$ cat src/rtl/cdb_pkg.sv
// rtl/cdb_pkg.sv - shared packet type and source indices for the CDB transmitter
package cdb_pkg;

  localparam int CDB_WIDTH = 31;
  localparam int CDB_ROB   = 2;

  localparam int SRC_ALU    = 0;
  localparam int SRC_BRANCH = 1;
  localparam int SRC_MEM    = 2;
  localparam int SRC_MUL    = 3;

  typedef struct packed {
    logic [CDB_ROB:0]   tag;
    logic [CDB_WIDTH:0] result;
    logic [CDB_WIDTH:0] target;
    logic               mispredict;
  } cdb_packet_t;

endpackage

$ cat src/rtl/cdb_broadcast_arbiter_if.sv
// rtl/cdb_broadcast_arbiter_if.sv - source-side and bus-side signals of the CDB transmitter
interface cdb_broadcast_arbiter_if #(
  parameter int WIDTH = 31,
  parameter int ROB   = 2,
  parameter int SRC   = 4
);
  import cdb_pkg::*;

  logic [SRC-1:0]            srcValid;
  logic [SRC-1:0]            srcReady;
  logic [SRC-1:0][ROB:0]     srcTag;
  logic [SRC-1:0][WIDTH:0]   srcResult;
  logic [SRC-1:0][WIDTH:0]   srcTarget;
  logic [SRC-1:0]            srcMispredict;

  logic                      cdbValid;
  logic [ROB:0]              cdbTag;
  logic [WIDTH:0]            cdbResult;
  logic [WIDTH:0]            cdbTarget;
  logic                      cdbMispredict;
  logic [1:0]                cdbSource;

  modport slave (
    input  srcValid, srcTag, srcResult, srcTarget, srcMispredict,
    output srcReady, cdbValid, cdbTag, cdbResult, cdbTarget, cdbMispredict, cdbSource
  );

  modport master (
    output srcValid, srcTag, srcResult, srcTarget, srcMispredict,
    input  srcReady, cdbValid, cdbTag, cdbResult, cdbTarget, cdbMispredict, cdbSource
  );

endinterface

$ cat src/rtl/cdb_source_fifo.sv
// rtl/cdb_source_fifo.sv - per-source result FIFO with push/pop/flush
module cdb_source_fifo
  import cdb_pkg::*;
#(
  parameter  int DEPTH = 2,
  localparam int PTR_W = (DEPTH > 1) ? $clog2(DEPTH) : 1,
  localparam int CNT_W = $clog2(DEPTH) + 1
) (
  input  logic              clk,
  input  logic              reset,
  input  logic              flush,
  input  logic              push,
  input  logic              pop,
  input  cdb_packet_t       push_data,
  output cdb_packet_t       head,
  output logic [CNT_W-1:0]  count,
  output logic              empty
);

  cdb_packet_t          mem [DEPTH];
  logic [PTR_W-1:0]     wr_ptr;
  logic [PTR_W-1:0]     rd_ptr;
  logic                 do_push;
  logic                 do_pop;

  function automatic logic [PTR_W-1:0] ptr_inc(input logic [PTR_W-1:0] p);
    return (p == PTR_W'(DEPTH - 1)) ? '0 : p + 1'b1;
  endfunction

  assign empty   = (count == '0);
  assign head    = mem[rd_ptr];
  assign do_push = push && (count < CNT_W'(DEPTH)) && !flush;
  assign do_pop  = pop && !empty && !flush;

  always_ff @(posedge clk) begin
    if (do_push && !reset) begin
      mem[wr_ptr] <= push_data;
    end
  end

  always_ff @(posedge clk) begin
    if (reset || flush) begin
      wr_ptr <= '0;
      rd_ptr <= '0;
      count  <= '0;
    end else begin
      if (do_push) wr_ptr <= ptr_inc(wr_ptr);
      if (do_pop)  rd_ptr <= ptr_inc(rd_ptr);
      if (do_push && !do_pop) begin
        count <= count + 1'b1;
      end else if (!do_push && do_pop) begin
        count <= count - 1'b1;
      end
    end
  end

endmodule

$ cat src/rtl/cdb_broadcast_arbiter.sv
// rtl/cdb_broadcast_arbiter.sv - round-robin CDB transmitter over per-source FIFOs
// Optional CDB_BRANCH_PRIORITY_EN: branch source wins whenever non-empty.
module cdb_broadcast_arbiter
  import cdb_pkg::*;
#(
  parameter int WIDTH = 31,
  parameter int ROB   = 2,
  parameter int SRC   = 4,
  parameter int DEPTH = 2
) (
  input  logic                     clk,
  input  logic                     reset,
  input  logic                     flush,
  cdb_broadcast_arbiter_if.slave   bus
);

  localparam int RR_W  = (SRC > 1) ? $clog2(SRC) : 1;
  localparam int CNT_W = $clog2(DEPTH) + 1;

  logic [RR_W-1:0]   rr_ptr;
  logic [RR_W-1:0]   grant_idx;
  logic [RR_W-1:0]   cand;
  logic              grant_found;
  logic              grant;
  logic              hold_rr;
  logic              ready_en;
  logic [SRC-1:0]    empty;
  logic [SRC-1:0]    push;
  logic [SRC-1:0]    pop;
  logic [SRC-1:0]    ready_vec;
  logic [CNT_W-1:0]  count [SRC];
  cdb_packet_t       head [SRC];
  cdb_packet_t       in_pkt [SRC];

  logic              valid_q;
  logic [ROB:0]      tag_q;
  logic [WIDTH:0]    result_q;
  logic [WIDTH:0]    target_q;
  logic              mispredict_q;
  logic [1:0]        source_q;

  // ready_en keeps srcReady low through reset without a comb path from the reset pin
  always_comb begin
    ready_vec = '0;
    push      = '0;
    pop       = '0;
    for (int i = 0; i < SRC; i++) begin
      ready_vec[i] = ready_en && (count[i] < CNT_W'(DEPTH));
      push[i]      = bus.srcValid[i] && ready_vec[i];
      pop[i]       = grant && (grant_idx == RR_W'(i));
      in_pkt[i]    = '{tag: bus.srcTag[i], result: bus.srcResult[i],
                       target: bus.srcTarget[i], mispredict: bus.srcMispredict[i]};
    end
  end

  assign bus.srcReady = ready_vec;

  for (genvar g = 0; g < SRC; g++) begin : g_fifo
    cdb_source_fifo #(.DEPTH(DEPTH)) u_fifo (
      .clk       (clk),
      .reset     (reset),
      .flush     (flush),
      .push      (push[g]),
      .pop       (pop[g]),
      .push_data (in_pkt[g]),
      .head      (head[g]),
      .count     (count[g]),
      .empty     (empty[g])
    );
  end

  always_comb begin
    grant_found = 1'b0;
    grant_idx   = '0;
    cand        = '0;
    hold_rr     = 1'b0;
`ifdef CDB_BRANCH_PRIORITY_EN
    if (!empty[SRC_BRANCH]) begin
      grant_found = 1'b1;
      grant_idx   = RR_W'(SRC_BRANCH);
      hold_rr     = 1'b1;
    end
`endif
    for (int off = 0; off < SRC; off++) begin
      cand = RR_W'((int'(rr_ptr) + off) % SRC);
      if (!grant_found && !empty[cand]) begin
        grant_found = 1'b1;
        grant_idx   = cand;
      end
    end
    grant = grant_found && !flush;
  end

  always_ff @(posedge clk) begin
    if (reset) begin
      rr_ptr       <= '0;
      ready_en     <= 1'b0;
      valid_q      <= 1'b0;
      tag_q        <= '0;
      result_q     <= '0;
      target_q     <= '0;
      mispredict_q <= 1'b0;
      source_q     <= '0;
    end else begin
      ready_en <= 1'b1;
      if (grant && !hold_rr) begin
        rr_ptr <= (grant_idx == RR_W'(SRC - 1)) ? '0 : grant_idx + 1'b1;
      end
      if (grant) begin
        valid_q      <= 1'b1;
        tag_q        <= head[grant_idx].tag;
        result_q     <= head[grant_idx].result;
        target_q     <= head[grant_idx].target;
        mispredict_q <= head[grant_idx].mispredict;
        source_q     <= 2'(grant_idx);
      end else begin
        valid_q      <= 1'b0;
        tag_q        <= '0;
        result_q     <= '0;
        target_q     <= '0;
        mispredict_q <= 1'b0;
        source_q     <= '0;
      end
    end
  end

  assign bus.cdbValid      = valid_q;
  assign bus.cdbTag        = tag_q;
  assign bus.cdbResult     = result_q;
  assign bus.cdbTarget     = target_q;
  assign bus.cdbMispredict = mispredict_q;
  assign bus.cdbSource     = source_q;

endmodule

$ cat src/flat_wrapper.sv
// flat-port wrapper written by rule: the top's interface ports become plain ports
module cdb_broadcast_arbiter_flat import cdb_pkg::*;
#(
  parameter int WIDTH = 31,
  parameter int ROB   = 2,
  parameter int SRC   = 4,
  parameter int DEPTH = 2
)
  (clk, reset, flush, bus_srcValid, bus_srcTag, bus_srcResult, bus_srcTarget, bus_srcMispredict, bus_srcReady, bus_cdbValid, bus_cdbTag, bus_cdbResult, bus_cdbTarget, bus_cdbMispredict, bus_cdbSource);
  cdb_broadcast_arbiter_if #(.WIDTH(WIDTH), .ROB(ROB), .SRC(SRC)) bus_i ();
  input  logic clk;
  input  logic reset;
  input  logic flush;
  input wire logic [$bits(bus_i.srcValid)-1:0] bus_srcValid;
  input wire logic [$bits(bus_i.srcTag)-1:0] bus_srcTag;
  input wire logic [$bits(bus_i.srcResult)-1:0] bus_srcResult;
  input wire logic [$bits(bus_i.srcTarget)-1:0] bus_srcTarget;
  input wire logic [$bits(bus_i.srcMispredict)-1:0] bus_srcMispredict;
  output wire logic [$bits(bus_i.srcReady)-1:0] bus_srcReady;
  output wire logic [$bits(bus_i.cdbValid)-1:0] bus_cdbValid;
  output wire logic [$bits(bus_i.cdbTag)-1:0] bus_cdbTag;
  output wire logic [$bits(bus_i.cdbResult)-1:0] bus_cdbResult;
  output wire logic [$bits(bus_i.cdbTarget)-1:0] bus_cdbTarget;
  output wire logic [$bits(bus_i.cdbMispredict)-1:0] bus_cdbMispredict;
  output wire logic [$bits(bus_i.cdbSource)-1:0] bus_cdbSource;
  assign bus_i.srcValid = bus_srcValid;
  assign bus_i.srcTag = bus_srcTag;
  assign bus_i.srcResult = bus_srcResult;
  assign bus_i.srcTarget = bus_srcTarget;
  assign bus_i.srcMispredict = bus_srcMispredict;
  assign bus_srcReady = bus_i.srcReady;
  assign bus_cdbValid = bus_i.cdbValid;
  assign bus_cdbTag = bus_i.cdbTag;
  assign bus_cdbResult = bus_i.cdbResult;
  assign bus_cdbTarget = bus_i.cdbTarget;
  assign bus_cdbMispredict = bus_i.cdbMispredict;
  assign bus_cdbSource = bus_i.cdbSource;
  cdb_broadcast_arbiter #(.WIDTH(WIDTH), .ROB(ROB), .SRC(SRC), .DEPTH(DEPTH)) u_core (.clk(clk), .reset(reset), .flush(flush), .bus(bus_i));
endmodule
$ cat config.mk
export PLATFORM = asap7
export DESIGN_NAME = cdb_broadcast_arbiter_flat
export DESIGN_NICKNAME = d
export VERILOG_FILES = /design/src/rtl/cdb_pkg.sv /design/src/rtl/cdb_broadcast_arbiter_if.sv /design/src/rtl/cdb_source_fifo.sv /design/src/rtl/cdb_broadcast_arbiter.sv /design/src/flat_wrapper.sv
export SDC_FILE = /design/constraint.sdc
export NUM_CORES = 1
export LEC_CHECK = 0
export BUFFER_PORTS_ARGS = -buffer_cell BUFx3_ASAP7_75t_R
export CAP_MARGIN = 20
export CORE_ASPECT_RATIO = 0.9
export CORE_MARGIN = 1
export CORE_UTILIZATION = 55
export CORNER = TC
export DETAILED_ROUTE_END_ITERATION = 6
export GPL_TIMING_DRIVEN = 0
export PLACE_DENSITY = 0.88
export SETUP_SLACK_MARGIN = 10.0
export SLEW_MARGIN = 30
export SYNTH_ARGS = -nofsm -noshare
export SYNTH_HDL_FRONTEND = slang
export SYNTH_HIERARCHICAL = 1
export SYNTH_MINIMUM_KEEP_SIZE = 0
export SYNTH_SLANG_ARGS = --single-unit
$ cat constraint.sdc
# times in ps, capacitances in fF
create_clock -name clk -period 860 [get_ports clk]
set_input_delay 129 -clock clk [delete_from_list [all_inputs] [get_ports clk]]
set_output_delay 129 -clock clk [all_outputs]
set_load 1 [all_outputs]
======== After elaboration in Yosys (flattened, before gate mapping) ========
Memory sizes are Yosys's and may differ from the RTL's. A register that Yosys moved wholly into a read port is not among the register bits.
Index checks and enable logic that the tools add are counted.
W data, S select, Z words.
operators by class
  bitwise gates (word level) .............. 2
  muxes and demuxes ....................... 54
  add/subtract/negate cells ............... 20
  reductions and logical operators ........ 74
  eq/ne operators ......................... 3
  $lt $le $gt $ge ......................... 9
operators by type and width
  kind                   number
  $bmux W68 S2           1
  $mux W68               2
  $logic_and A1 B1 Y1    44
  $mux W1                34
  $mux W2                13
  $logic_not A1 Y1       19
  $add A2 B1 Y2 const B  6
  $lt A2 B3 Y1 const B   4
  $logic_not A2 Y1       5
  $add A1 B1 Y1 const B  8
  $bmux W1 S2            4
  $lt A2 B2 Y1 const B   4
  $reduce_bool A2 Y1     4
  $sub A2 B1 Y2 const B  4
  $add A2 B2 Y2 const B  2
  $eq A2 B2 Y1 const B   2
  $ge A3 B3 Y1 const B   1
  $not A2 Y3             1
  $eq A2 B1 Y1 const B   1
  $reduce_or A2 Y1       1
  $logic_or A1 B1 Y1     1
  $not A1 Y1             1
storage, ports and cells
  memories kept ........................... 4
  bits in writable memories ............... 544
  register bits ........................... 90
  logic and storage cells ................. 186
  output and inout port bits .............. 75
memory list
  name                         words  width  read ports  clocked after memory_dff  wr ports  line                   RTL
  u_core.g_fifo[0].u_fifo.mem  2      68     1           1                         1         cdb_source_fifo.sv:20  cdb_packet_t mem [DEPTH];
  u_core.g_fifo[1].u_fifo.mem  2      68     1           1                         1         cdb_source_fifo.sv:20
  u_core.g_fifo[2].u_fifo.mem  2      68     1           1                         1         cdb_source_fifo.sv:20
  u_core.g_fifo[3].u_fifo.mem  2      68     1           1                         1         cdb_source_fifo.sv:20

======== Depth between registers and ports, before layout ========
Gate-level depths: netlist of run 1.
  depth in word-level cells ............... 19
  gate-level depth with buffers ........... 12
  gate-level depth less buffers ........... 9

======== Cells and area by module ========
Netlist of run 1, hierarchy kept.
modules (own cells, without submodules)
  module                 seq. area each (um^2)  cells each  instances  area each (um^2)
  cdb_source_fifo        41.116                 784         4          95.062
  cdb_broadcast_arbiter  21.578                 443         1          59.078

======== Worst setup path before layout of run 1 ========
OpenSTA, ideal clock, no wires.
  path type ............................... register to register
  start point ............................. register u_core.g_fifo[1].u_fifo.count[1]
  end point ............................... register u_core.g_fifo[1].u_fifo.count[0]
  arrival time ............................ 366.3 ps
  setup slack ............................. 475.8 ps
  path buffers ............................ 3
  stages on the path, launching flop included .. 12
  setup time .............................. 17.9 ps
  clock period less this slack ............ 384.2 ps
  cells stage by stage .................... DFFHQNx1 AND2x2 AO21x1 AO221x1 BUFx6f OAI21x1 BUFx2 BUFx3 AND3x1 AND2x2 OA21x2 OA21x2
between the ends
  longest elaborated chain between the ends .. 19
  elaborated cells between the ends (all ways) .. 42
  classes of those cells .................. order compare: 1; eq/ne: 1; mux: 17; reduce/logical: 23
RTL lines
  element                                                     line                                                      RTL
  from (decl)                                                 cdb_source_fifo.sv:16                                     output logic [CNT_W-1:0] count,
  from (signal assigned)                                      cdb_source_fifo.sv:50                                     count <= count + 1'b1;
  from (signal assigned)                                      cdb_source_fifo.sv:52                                     count <= count - 1'b1;
  $logic_not A2 Y1 (*)                                        cdb_source_fifo.sv:30                                     assign empty = (count == '0);
  via u_core.empty[1]                                         cdb_broadcast_arbiter.sv:27                               logic [SRC-1:0] empty;
  $bmux W1 S2                                                 cdb_broadcast_arbiter.sv:86                               if (!grant_found && !empty[cand]) begin
  $mux W1 (not written as such)                               cdb_broadcast_arbiter.sv:86
  $logic_not A1 Y1                                            cdb_broadcast_arbiter.sv:86
  $logic_and A1 B1 Y1                                         cdb_broadcast_arbiter.sv:86
  $mux W1                                                     cdb_broadcast_arbiter.sv:86
  $logic_not A1 Y1                                            cdb_broadcast_arbiter.sv:86
  [... 4 more ...]                                            n/a
  $mux W2 / $mux W1 (equally long branches)                   cdb_broadcast_arbiter.sv:86
  $eq A2 B1 Y1 / $logic_and A1 B1 Y1 (equally long branches)  cdb_broadcast_arbiter.sv:50, cdb_broadcast_arbiter.sv:91
  $logic_and A1 B1 Y1 (*)                                     cdb_broadcast_arbiter.sv:50                               pop[i] = grant && (grant_idx == RR_W'(i));
  via u_core.pop[1]                                           cdb_broadcast_arbiter.sv:29                               logic [SRC-1:0] pop;
  $logic_and A1 B1 Y1 (*) (2 in a row)                        cdb_source_fifo.sv:33                                     assign do_pop = pop && !empty && !flush;
  $logic_not A1 Y1                                            cdb_source_fifo.sv:49                                     if (do_push && !do_pop) begin
  $logic_and A1 B1 Y1                                         cdb_source_fifo.sv:49
  $mux W2 / $reduce_bool A2 Y1 (equally long branches)        n/a
The timed path passes the listed nets; every way through them passes the cells marked *. The select of a mux whose other input is x is not followed.
A chain may end at the register's enable or synchronous reset.

======== Final worst setup path of run 1 ========
  start point ............................. register u_core.g_fifo[0].u_fifo.count[1]
  end point ............................... register u_core.g_fifo[2].u_fifo.count[0]
between the ends
  longest elaborated chain between the ends .. 19
  elaborated cells between the ends (all ways) .. 35
  classes of those cells .................. eq/ne: 1; mux: 17; reduce/logical: 17
RTL lines
  element                                                     line
  from (decl)                                                 cdb_source_fifo.sv:16
  from (signal assigned)                                      cdb_source_fifo.sv:50
  from (signal assigned)                                      cdb_source_fifo.sv:52
  $logic_not A2 Y1 (*)                                        cdb_source_fifo.sv:30
  via u_core.empty[0]                                         cdb_broadcast_arbiter.sv:27
  $bmux W1 S2                                                 cdb_broadcast_arbiter.sv:86
  $mux W1 (not written as such)                               cdb_broadcast_arbiter.sv:86
  $logic_not A1 Y1                                            cdb_broadcast_arbiter.sv:86
  $logic_and A1 B1 Y1                                         cdb_broadcast_arbiter.sv:86
  $mux W1                                                     cdb_broadcast_arbiter.sv:86
  $logic_not A1 Y1                                            cdb_broadcast_arbiter.sv:86
  [... 4 more ...]                                            n/a
  $mux W2 / $mux W1 (equally long branches)                   cdb_broadcast_arbiter.sv:86
  $eq A2 B2 Y1 / $logic_and A1 B1 Y1 (equally long branches)  cdb_broadcast_arbiter.sv:50, cdb_broadcast_arbiter.sv:91
  $logic_and A1 B1 Y1 (*)                                     cdb_broadcast_arbiter.sv:50
  via u_core.pop[2]                                           cdb_broadcast_arbiter.sv:29
  $logic_and A1 B1 Y1 (*) (2 in a row)                        cdb_source_fifo.sv:33
  $logic_not A1 Y1                                            cdb_source_fifo.sv:49
  $logic_and A1 B1 Y1                                         cdb_source_fifo.sv:49
  $mux W2 / $reduce_bool A2 Y1 (equally long branches)        n/a
  to (signal assigned)                                        cdb_source_fifo.sv:50
  to (signal assigned)                                        cdb_source_fifo.sv:52
  to (decl)                                                   cdb_source_fifo.sv:16
Marked as above.

==> results of run 1 <==
[registers in the layout (all words and copies together) (netlist names), named ones only]
register                     count
u_core/bus.cdbMispredict         1
u_core/bus.cdbResult            32
u_core/bus.cdbSource             2
u_core/bus.cdbTag                3
u_core/bus.cdbTarget            32
u_core/bus.cdbValid              1
u_core/g_fifo.u_fifo/count       8
u_core/g_fifo.u_fifo/mem       544
u_core/g_fifo.u_fifo/rd_ptr      4
u_core/g_fifo.u_fifo/wr_ptr      4
u_core/ready_en                  1
u_core/rr_ptr                    2
[per-layer routing]
layer  up-vias  wire length [um]  GRT usage [%]
M4         345              1980           5.24
M1       13007                 -              -
M3        3211              5020           26.7
M2       17550              4000           35.5
M7           -                 0              0
M5           4               521           4.15
M6           0                 2              0
[per-stage QoR]
step | power (uW) | area (um2) | worst slack, ps
6_report | 2480 | 493 | 408
3_5_place_dp | 1830 | 477 | 428
4_1_cts | 2470 | 493 | 420
3_3_place_gp | 1820 | 477 | 432
5_1_grt | 2530 | 493 | 404
2_1_floorplan | 1710 | 439 | 476
[power by group through the flow]
stage	combinational (uW)	sequential (uW)	clock [uW]
after CTS	590	1210	671
after floorplan	474	1230	0
final	597	1210	674
after global placement	578	1240	0
after detailed placement	586	1240	0
after global routing	620	1220	695
[worst paths after layout]
path | from | to | slack, ps | cells after the start
max reg2reg | u_core/g_fifo[0].u_fifo/count[1] | u_core/g_fifo[2].u_fifo/count[0] | 408 | 12
min reg2reg | u_core/g_fifo[1].u_fifo/rd_ptr | register | 61 | 2
min | u_core/g_fifo[1].u_fifo/rd_ptr | register | 61 | 2
max | u_core/g_fifo[0].u_fifo/count[1] | u_core/g_fifo[2].u_fifo/count[0] | 408 | 12
[area by class of cell]
| type | instances | area [um2] | share of cell area, % |
|---|---|---|---|
| sequential | 638 | 186 | 37.7 |
| clock buffer | 55 | 14.4 | 2.93 |
| clock inverter | 8 | 1.53 | 0.310 |
| buffer | 344 | 27.4 | 5.56 |
| timing repair buffer | 353 | 30.9 | 6.26 |
| inverter | 634 | 27.7 | 5.62 |
| tap | 246 | 7.17 | 1.45 |
| multi-input combinational | 1959 | 198 | 40.1 |
[worst reg2reg max path, stage by stage, from the launching register on]
cell and delay (ps):
DFFHQNx1 76, AND2x2 48, INVx1 21, AO221x1 30
BUFx6f 24, OAI21x1 17, BUFx2 41, BUFx3 39
OR3x1 39, INVx1 28, NOR2x1 26, OA21x2 28
OA21x2 23
==> results.md, run 1 <==
- Syn Nets: 3,854
- RSZ-0062 raised after global routing: false
- CTS Sinks: 638
- Worst-Skew Late Latency: 97 ps
- Setup crit start kind: register
- Drt via density: 8.05
- Peak supply drop: 2000 uV
- Final hold vios: 0
- Most frequent cells in the layout: DFFHQNx1 (638), INVx1 (634), OA21x2 (557)
- Ys Warns: 37
- Routed WL per cell: 2.72 um
- Setup TNS: 0 ps
- Hold WS: 61.4 ps
- Run status: finished clean
- Vias in the first global route: 29,993
- Clock root cell: BUFx8
- Worst-path cell chain: AND2x2 -> INVx1 -> AO221x1 -> BUFx6f -> OAI21x1 -> BUFx2 -> BUFx3 -> OR3x1 -> INVx1 -> NOR2x1 -> OA21x2 -> OA21x2
- Diodes inserted: 0
- Most common cell after layout, fill and taps aside: DFFHQNx1
- Htree depth: 2
- Layout area overhead: 12.3%
- Drt first-iter violations: 766
- Largest net degree at the start of global routing: 27
- Synth Instances: 3,575
- CP bufs+invs: 5
- Die height: 28.8 um
- Layout Skew: 10.0 ps
- Syn Area/Cell: 0.123 um2
- Net count, final: 4,244
- Clk pwr share: 27.2%
- P_leak: 0.463 uW
- # Post-CTS Setup Buffers: 0
- Clock Path Buffers: 3
- Pint: 1820 uW
- CP Max Fanout: 10
- Die area: 916 um2
- CTS buffer count: 35
- Drt first pass iters: 4
- Final cell count without fillers: 4,237
- Slew Limit Fails: 0
- Row cnt: 98
- GRT Total Usage: 14.5%
- Final core utilization: 62.6%
- NetSw: 657 uW
- Core Area: 787 um2
- Max Cap Viol: 0
- HPWL after DPL: 9000 um
- Fmax: 2210 MHz
- First-pass GRT wire length: 16,600 um
- Layout cell share with drive strength beyond 1: 38.4%
- Switching part of the total: 26.5%
- Cell total after placement: 4,174
- Hold Buf Count CTS: 0
- Setup violators final: 0
- Netlist Area Pre-Place: 439 um2
- Flop pwr share: 48.8%
- Final ANT Viol Nets: 0
- Grt ovf: 0
- I/O pins: 354
- Post-CTS resize count: 0
- TritonCTS clock tree: done
- Worst-path clk slew: 18 ps
- Routed WL: 11,500 um
- CP Data Arrival Time: 538 ps
- GPL Wtd Cong: 0.608
- Hold Crit Class: reg2reg
- Power Density: 5030 mW/mm2
- Initial Util: 55.8%
- # port buffers: 353
- Critical Path End Type: register
- Req. time, crit path: 945 ps
- Worst-Margin Slew: 86.0 ps
- Chip width: 31.8 um
- Via count: 34,117
- Slowest CP cell: DFFHQNx1
- Delay-heaviest family, CP: buffers and inverters
- Max-slew headroom: 73.1%
- Number of fill cells in the layout: 3,892
- Comb power frac: 24.1%
- Fin crit share: 52.6%
- Slowest stage delay, CP: 76 ps
- Setup CP Type: reg2reg
- Fin crit period: 452 ps
- # DRC: 0
No activity file was read; power rests on OpenSTA's default activity.
==> inputs of run 2 (changes only) <==
- clock period: 860 -> 417 ps (I/O delays scaled with it)
==> run 2 against run 1 <==
- setup slack got worse by 390 ps
- core utilization up 2.4 points
- clock-buffer cell count unchanged
- final area grew 3.9%
- die area is the same
- cell count up 6.0%
- clock skew down 0.18 ps
- sequential power rose by 110%
- hold slack got worse by 59 ps
==> results.md, run 2 (synthesis gave the netlist of run 1 again) <==
- Hold Path Origin: bus_srcTarget[100]
- Layout area overhead: 16.6%
- Fin crit period: 398 ps
- Fmax: 2510 MHz
- First-pass GRT wire length: 17,200 um
- Setup CP Type: reg2reg
- Routed WL per cell: 2.64 um
- Routed WL: 11,900 um
- Most common cell after layout, fill and taps aside: DFFHQNx1
- Worst-path clk slew: 19 ps
- Path depth of the worst reg2reg path: 12
- Max reg flops: 544
- # DRC: 0
- Clock root cell: BUFx8
- Setup TNS: 0 ps
- Worst Hold Path EP: u_core/g_fifo[3].u_fifo/mem[0][5]
- Number of fill cells in the layout: 3,771
- Fin area: 512 um2
- Setup violators final: 0
- Worst-Skew Late Latency: 97 ps
- FF-to-FF End: u_core/g_fifo[2].u_fifo/count[0]
- Crit path launch: u_core/g_fifo[0].u_fifo/count[1]
- Hold path cells: 3
- Cell total after placement: 4,174
- Die height: 28.8 um
- Via count: 35,448
- Grt ovf: 0
- Hold Crit Class: in2reg
- Drt first-iter violations: 769
- CP Max Fanout: 10
- GPL Wtd Cong: 0.608
- Die area: 916 um2
- Chip width: 31.8 um
- TritonCTS clock tree: done
- Reg area: 186 um2
- Vias in the first global route: 31,385
- Max-slew headroom: 72.2%
- P_leak: 0.482 uW
- CTS Sinks: 638
- R2R Setup Slk: 19 ps
- GRT Total Usage: 14.9%
- Htree depth: 2
- Run status: finished clean
- CP Data Arrival Time: 476 ps
- Drt via density: 7.89
- Overall power: 5170 uW
- CTS buffer count: 35
- Req. time, crit path: 495 ps
- Most frequent cells in the layout: DFFHQNx1 (634), INVx1 (633), OA21x2 (557)
- Worst r2r src: u_core/g_fifo[0].u_fifo/count[1]
- Final hold vios: 0
- Peak supply drop: 4110 uV
- Layout cell share with drive strength beyond 1: 42.2%
- Max Cap Viol: 0
- Biggest register: u_core/g_fifo.u_fifo/mem
- Row cnt: 98
- Hold WS: 2.63 ps
- Slew Limit Fails: 0
- Clock Path Buffers: 3
- HPWL after DPL: 9000 um
- Largest net degree at the start of global routing: 27
- Drt first pass iters: 4
- Area of the multi-input gates: 198 um2
- # port buffers: 353
- Initial Util: 55.8%
- Core Area: 787 um2
- Layout Skew: 9.86 ps
- Diodes inserted: 0
- Power Density: 10,100 mW/mm2
- Net count, final: 4,500
- Dpl cell area: 477 um2
- Final ANT Viol Nets: 0
- RSZ-0062 raised after global routing: false
- Final cell count without fillers: 4,493
- Critical Path End Type: register
- Setup crit start kind: register
- Fin crit share: 95.4%
- Worst-Margin Slew: 88.8 ps
- I/O pins: 354
-- run 2: cell count changes in the layout (fill, tap and decap cells not counted) --
| cell | previous run | this run |
|---|---|---|
| BUFx2 | 290 | 535 |
| INVx2 | 0 | 1 |
| AND2x4 | 5 | 7 |
| AND2x2 | 20 | 18 |
| DFFHQNx2 | 0 | 4 |
| BUFx3 | 383 | 394 |
| INVx1 | 634 | 633 |
| DFFHQNx1 | 638 | 634 |
-- run 2: repair_timing --
item / CTS / global route
endpoints found under the setup margin: 12 / 10
endpoints found under the hold margin: 236 / 10
gates resized for setup: 7 / 1
pin swaps: 0 / 0
hold buffers: 236 / 10
setup buffers: 6 / 4
-- run 2: how the worst max path moves through the flow --
stage,end,depth (start not counted)
global route,register,11
floorplan,u_core/g_fifo[1].u_fifo/count[0],11
global placement,u_core/g_fifo[2].u_fifo/count[0],12
finish,u_core/g_fifo[2].u_fifo/count[0],12
detailed placement,u_core/g_fifo[2].u_fifo/count[0],12
CTS,u_core/g_fifo[2].u_fifo/count[0],12
-- run 2: cell type report --
type	instances	area share [%]
Buffer	344	5.35
Clock buffer	55	2.82
Clock inverter	8	0.299
Inverter	634	5.42
Multi-Input combinational cell	1959	38.7
Sequential cell	638	36.3
Tap cell	246	1.40
Timing Repair Buffer	609	9.70
-- run 2: critical path, stage by stage, from the launching register on --
cell and delay, ps:
DFFHQNx2 66, AND2x4 32, INVx1 15, AO221x1 29, BUFx6f 25, OAI21x1 16
BUFx3 34, BUFx3 34, OR3x1 40, INVx2 19, AND2x2 24, OA21x2 20
OA21x2 20
-- run 2: where the power goes --
group	leakage, uW	switching, uW	internal, uW
registers	0.145	165	2330
clock network	0.0235	653	738
logic	0.314	556	721
total	0.482	1370	3790
-- run 2: metrics by stage --
step                setup slack [ps]  util [%]
floorplan                       32.8         -
detailed placement             -14.6      60.6
CTS                             10.9      64.9
global route                    14.7      65.1
finish                          19.1      65.1
global placement               -11.0      60.6
-- run 2: layer usage --
layer	vias to the layer above	routed length, um	track usage [%]
M3	3294	5330	28.5
M1	13519	-	-
M5	0	421	3.36
M7	-	0	0
M2	18309	4160	36.1
M6	0	0	0
M4	326	1940	5.08
==> inputs of run 3 (changes only) <==
- clock period: 417 -> 410 ps (I/O delays scaled with it)
==> run 3 against run 2 <==
- sequential power grew 2%
- largest power group unchanged
- via count rose by 0.15%
- combinational power about the same
- final area barely moved
- global-route usage barely moved
- setup slack got worse by 8.6 ps
- maximum frequency decreased by 0.39%
- hold slack gained 1.3 ps
- clock skew rose by 0.17 ps
- die area unchanged
- first-iteration DRC count down 3.1%
==> results.md, run 3 (synthesis gave the netlist of run 1 again) <==
- Grt ovf: 0
- Final ANT Viol Nets: 0
- Diodes inserted: 0
- # DRC: 0
- Most common cell after layout, fill and taps aside: DFFHQNx1
- GPL Wtd Cong: 0.608
- Row cnt: 98
- Drt via density: 7.89
- Area of the multi-input gates: 198 um2
- Max-slew headroom: 73.2%
- M2 WL: 4100 um
- WL M4: 1990 um
- CTS Sinks: 638
- Overall power: 5250 uW
- Vias in the first global route: 31,498
- Routed WL: 11,900 um
- Power Density: 10,300 mW/mm2
- Initial Util: 55.8%
- Die area: 916 um2
- Max Cap Viol: 0
- Slew Limit Fails: 0
- Biggest register: u_core/g_fifo.u_fifo/mem
- Layout area overhead: 16.7%
- Layout Skew: 10.0 ps
- Chip width: 31.8 um
- Most frequent cells in the layout: DFFHQNx1 (634), INVx1 (633), OA21x2 (557)
- Routed WL per cell: 2.64 um
- Worst-path clk slew: 17 ps
- Net count, final: 4,504
- Die height: 28.8 um
- Fin crit period: 399 ps
- CP Max Fanout: 10
- Clock root cell: BUFx8
- CTS buffer count: 35
- GRT Total Usage: 14.9%
- Largest net degree at the start of global routing: 27
- Core Area: 787 um2
- Hold Crit Class: in2reg
- Hold WS: 3.89 ps
- Layout cell share with drive strength beyond 1: 42.3%
- I/O pins: 354
- Worst-Margin Slew: 85.9 ps
- Peak supply drop: 4190 uV
- Setup CP Type: reg2reg
- Htree depth: 2
- Drt first pass iters: 5
- Req. time, crit path: 488 ps
- Critical Path End Type: register
- Max reg flops: 544
- Number of fill cells in the layout: 3,780
- Via count: 35,500
- Worst-Skew Late Latency: 97 ps
- Fin crit share: 97.4%
- TritonCTS clock tree: done
- Clock Path Buffers: 3
- Run status: finished clean
- CP Data Arrival Time: 477 ps
- # port buffers: 353
- Final hold vios: 0
- Setup violators final: 0
- Fmax: 2500 MHz
- Reg area: 186 um2
- RSZ-0062 raised after global routing: false
- Setup crit start kind: register
- DR WL M3: 5350 um
- P_leak: 0.482 uW
- HPWL after DPL: 9000 um
- Drt first-iter violations: 745
- First-pass GRT wire length: 17,200 um
[run 3: changes by cell type in the layout (fill, tap and decap cells not counted), sizes merged]
cell,previous run,this run
BUF,1008,1012
[run 3: per-layer routing]
metal / vias to the layer above / GRT usage [%] / part of all wire, %
M2: 18322 / 35.9 / 35
M3: 3318 / 28.6 / 45
M7: - / 0 / 0.025
M1: 13527 / - / -
M5: 6 / 3.47 / 3.6
M4: 325 / 5.23 / 17
M6: 2 / 0 / 0.0084
[run 3: final cells by class]
class / count / share of cell area (%)
buffer: 344 / 5.36
timing repair buffer: 613 / 9.75
clock inverter: 8 / 0.299
multi-input combinational: 1959 / 38.7
tap: 246 / 1.40
clock buffer: 55 / 2.82
sequential: 638 / 36.3
inverter: 634 / 5.41
[run 3: worst paths after layout]
kind                                         start                                  to  cells after the start  slack, ps
hold reg to reg     u_core/g_fifo[1].u_fifo/rd_ptr                            register                      2         61
setup reg to reg  u_core/g_fifo[0].u_fifo/count[1]    u_core/g_fifo[2].u_fifo/count[0]                     12         11
setup / recovery  u_core/g_fifo[0].u_fifo/count[1]    u_core/g_fifo[2].u_fifo/count[0]                     12         11
hold / removal                  bus_srcResult[106]  u_core/g_fifo[3].u_fifo/mem[0][43]                      3          4
[run 3: stage by stage]
| step | cells | utilization, % | setup WS (ps) | setup TNS, ps | cell area (um2) |
|---|---|---|---|---|---|
| global placement | 4174 | 60.6 | -18.0 | -120 | 477 |
| CTS | 4492 | 65.0 | 11.7 | 0 | 512 |
| detailed placement | 4174 | 60.6 | -21.6 | -158 | 477 |
| floorplan | 3575 | - | 25.8 | 0 | 439 |
| global route | 4497 | 65.1 | 11.4 | 0 | 512 |
| finish | 4497 | 65.1 | 10.5 | 0 | 512 |
[run 3: critical path, stage by stage (launching register included)]
cell	delay, ps
DFFHQNx2	67
AND2x4	32
INVx1	15
AO221x1	29
BUFx6f	24
OAI21x1	17
BUFx4f	32
BUFx3	32
OR3x1	41
INVx2	20
AND2x2	24
OA21x2	20
OA21x2	20
[run 3: repair_timing]
item / 4_1_cts / 5_1_grt
resized for setup: 7 / 2
hold buffers: 247 / 5
hold endpoints to repair: 247 / 5
setup endpoints to repair: 12 / 7
setup buffers: 8 / 0
[run 3: power breakdown]
group | switching, uW | total [uW] | internal, uW
clock | 664 | 1410 | 751
sequential | 168 | 2540 | 2370
combinational | 565 | 1300 | 734
total | 1400 | 5250 | 3860
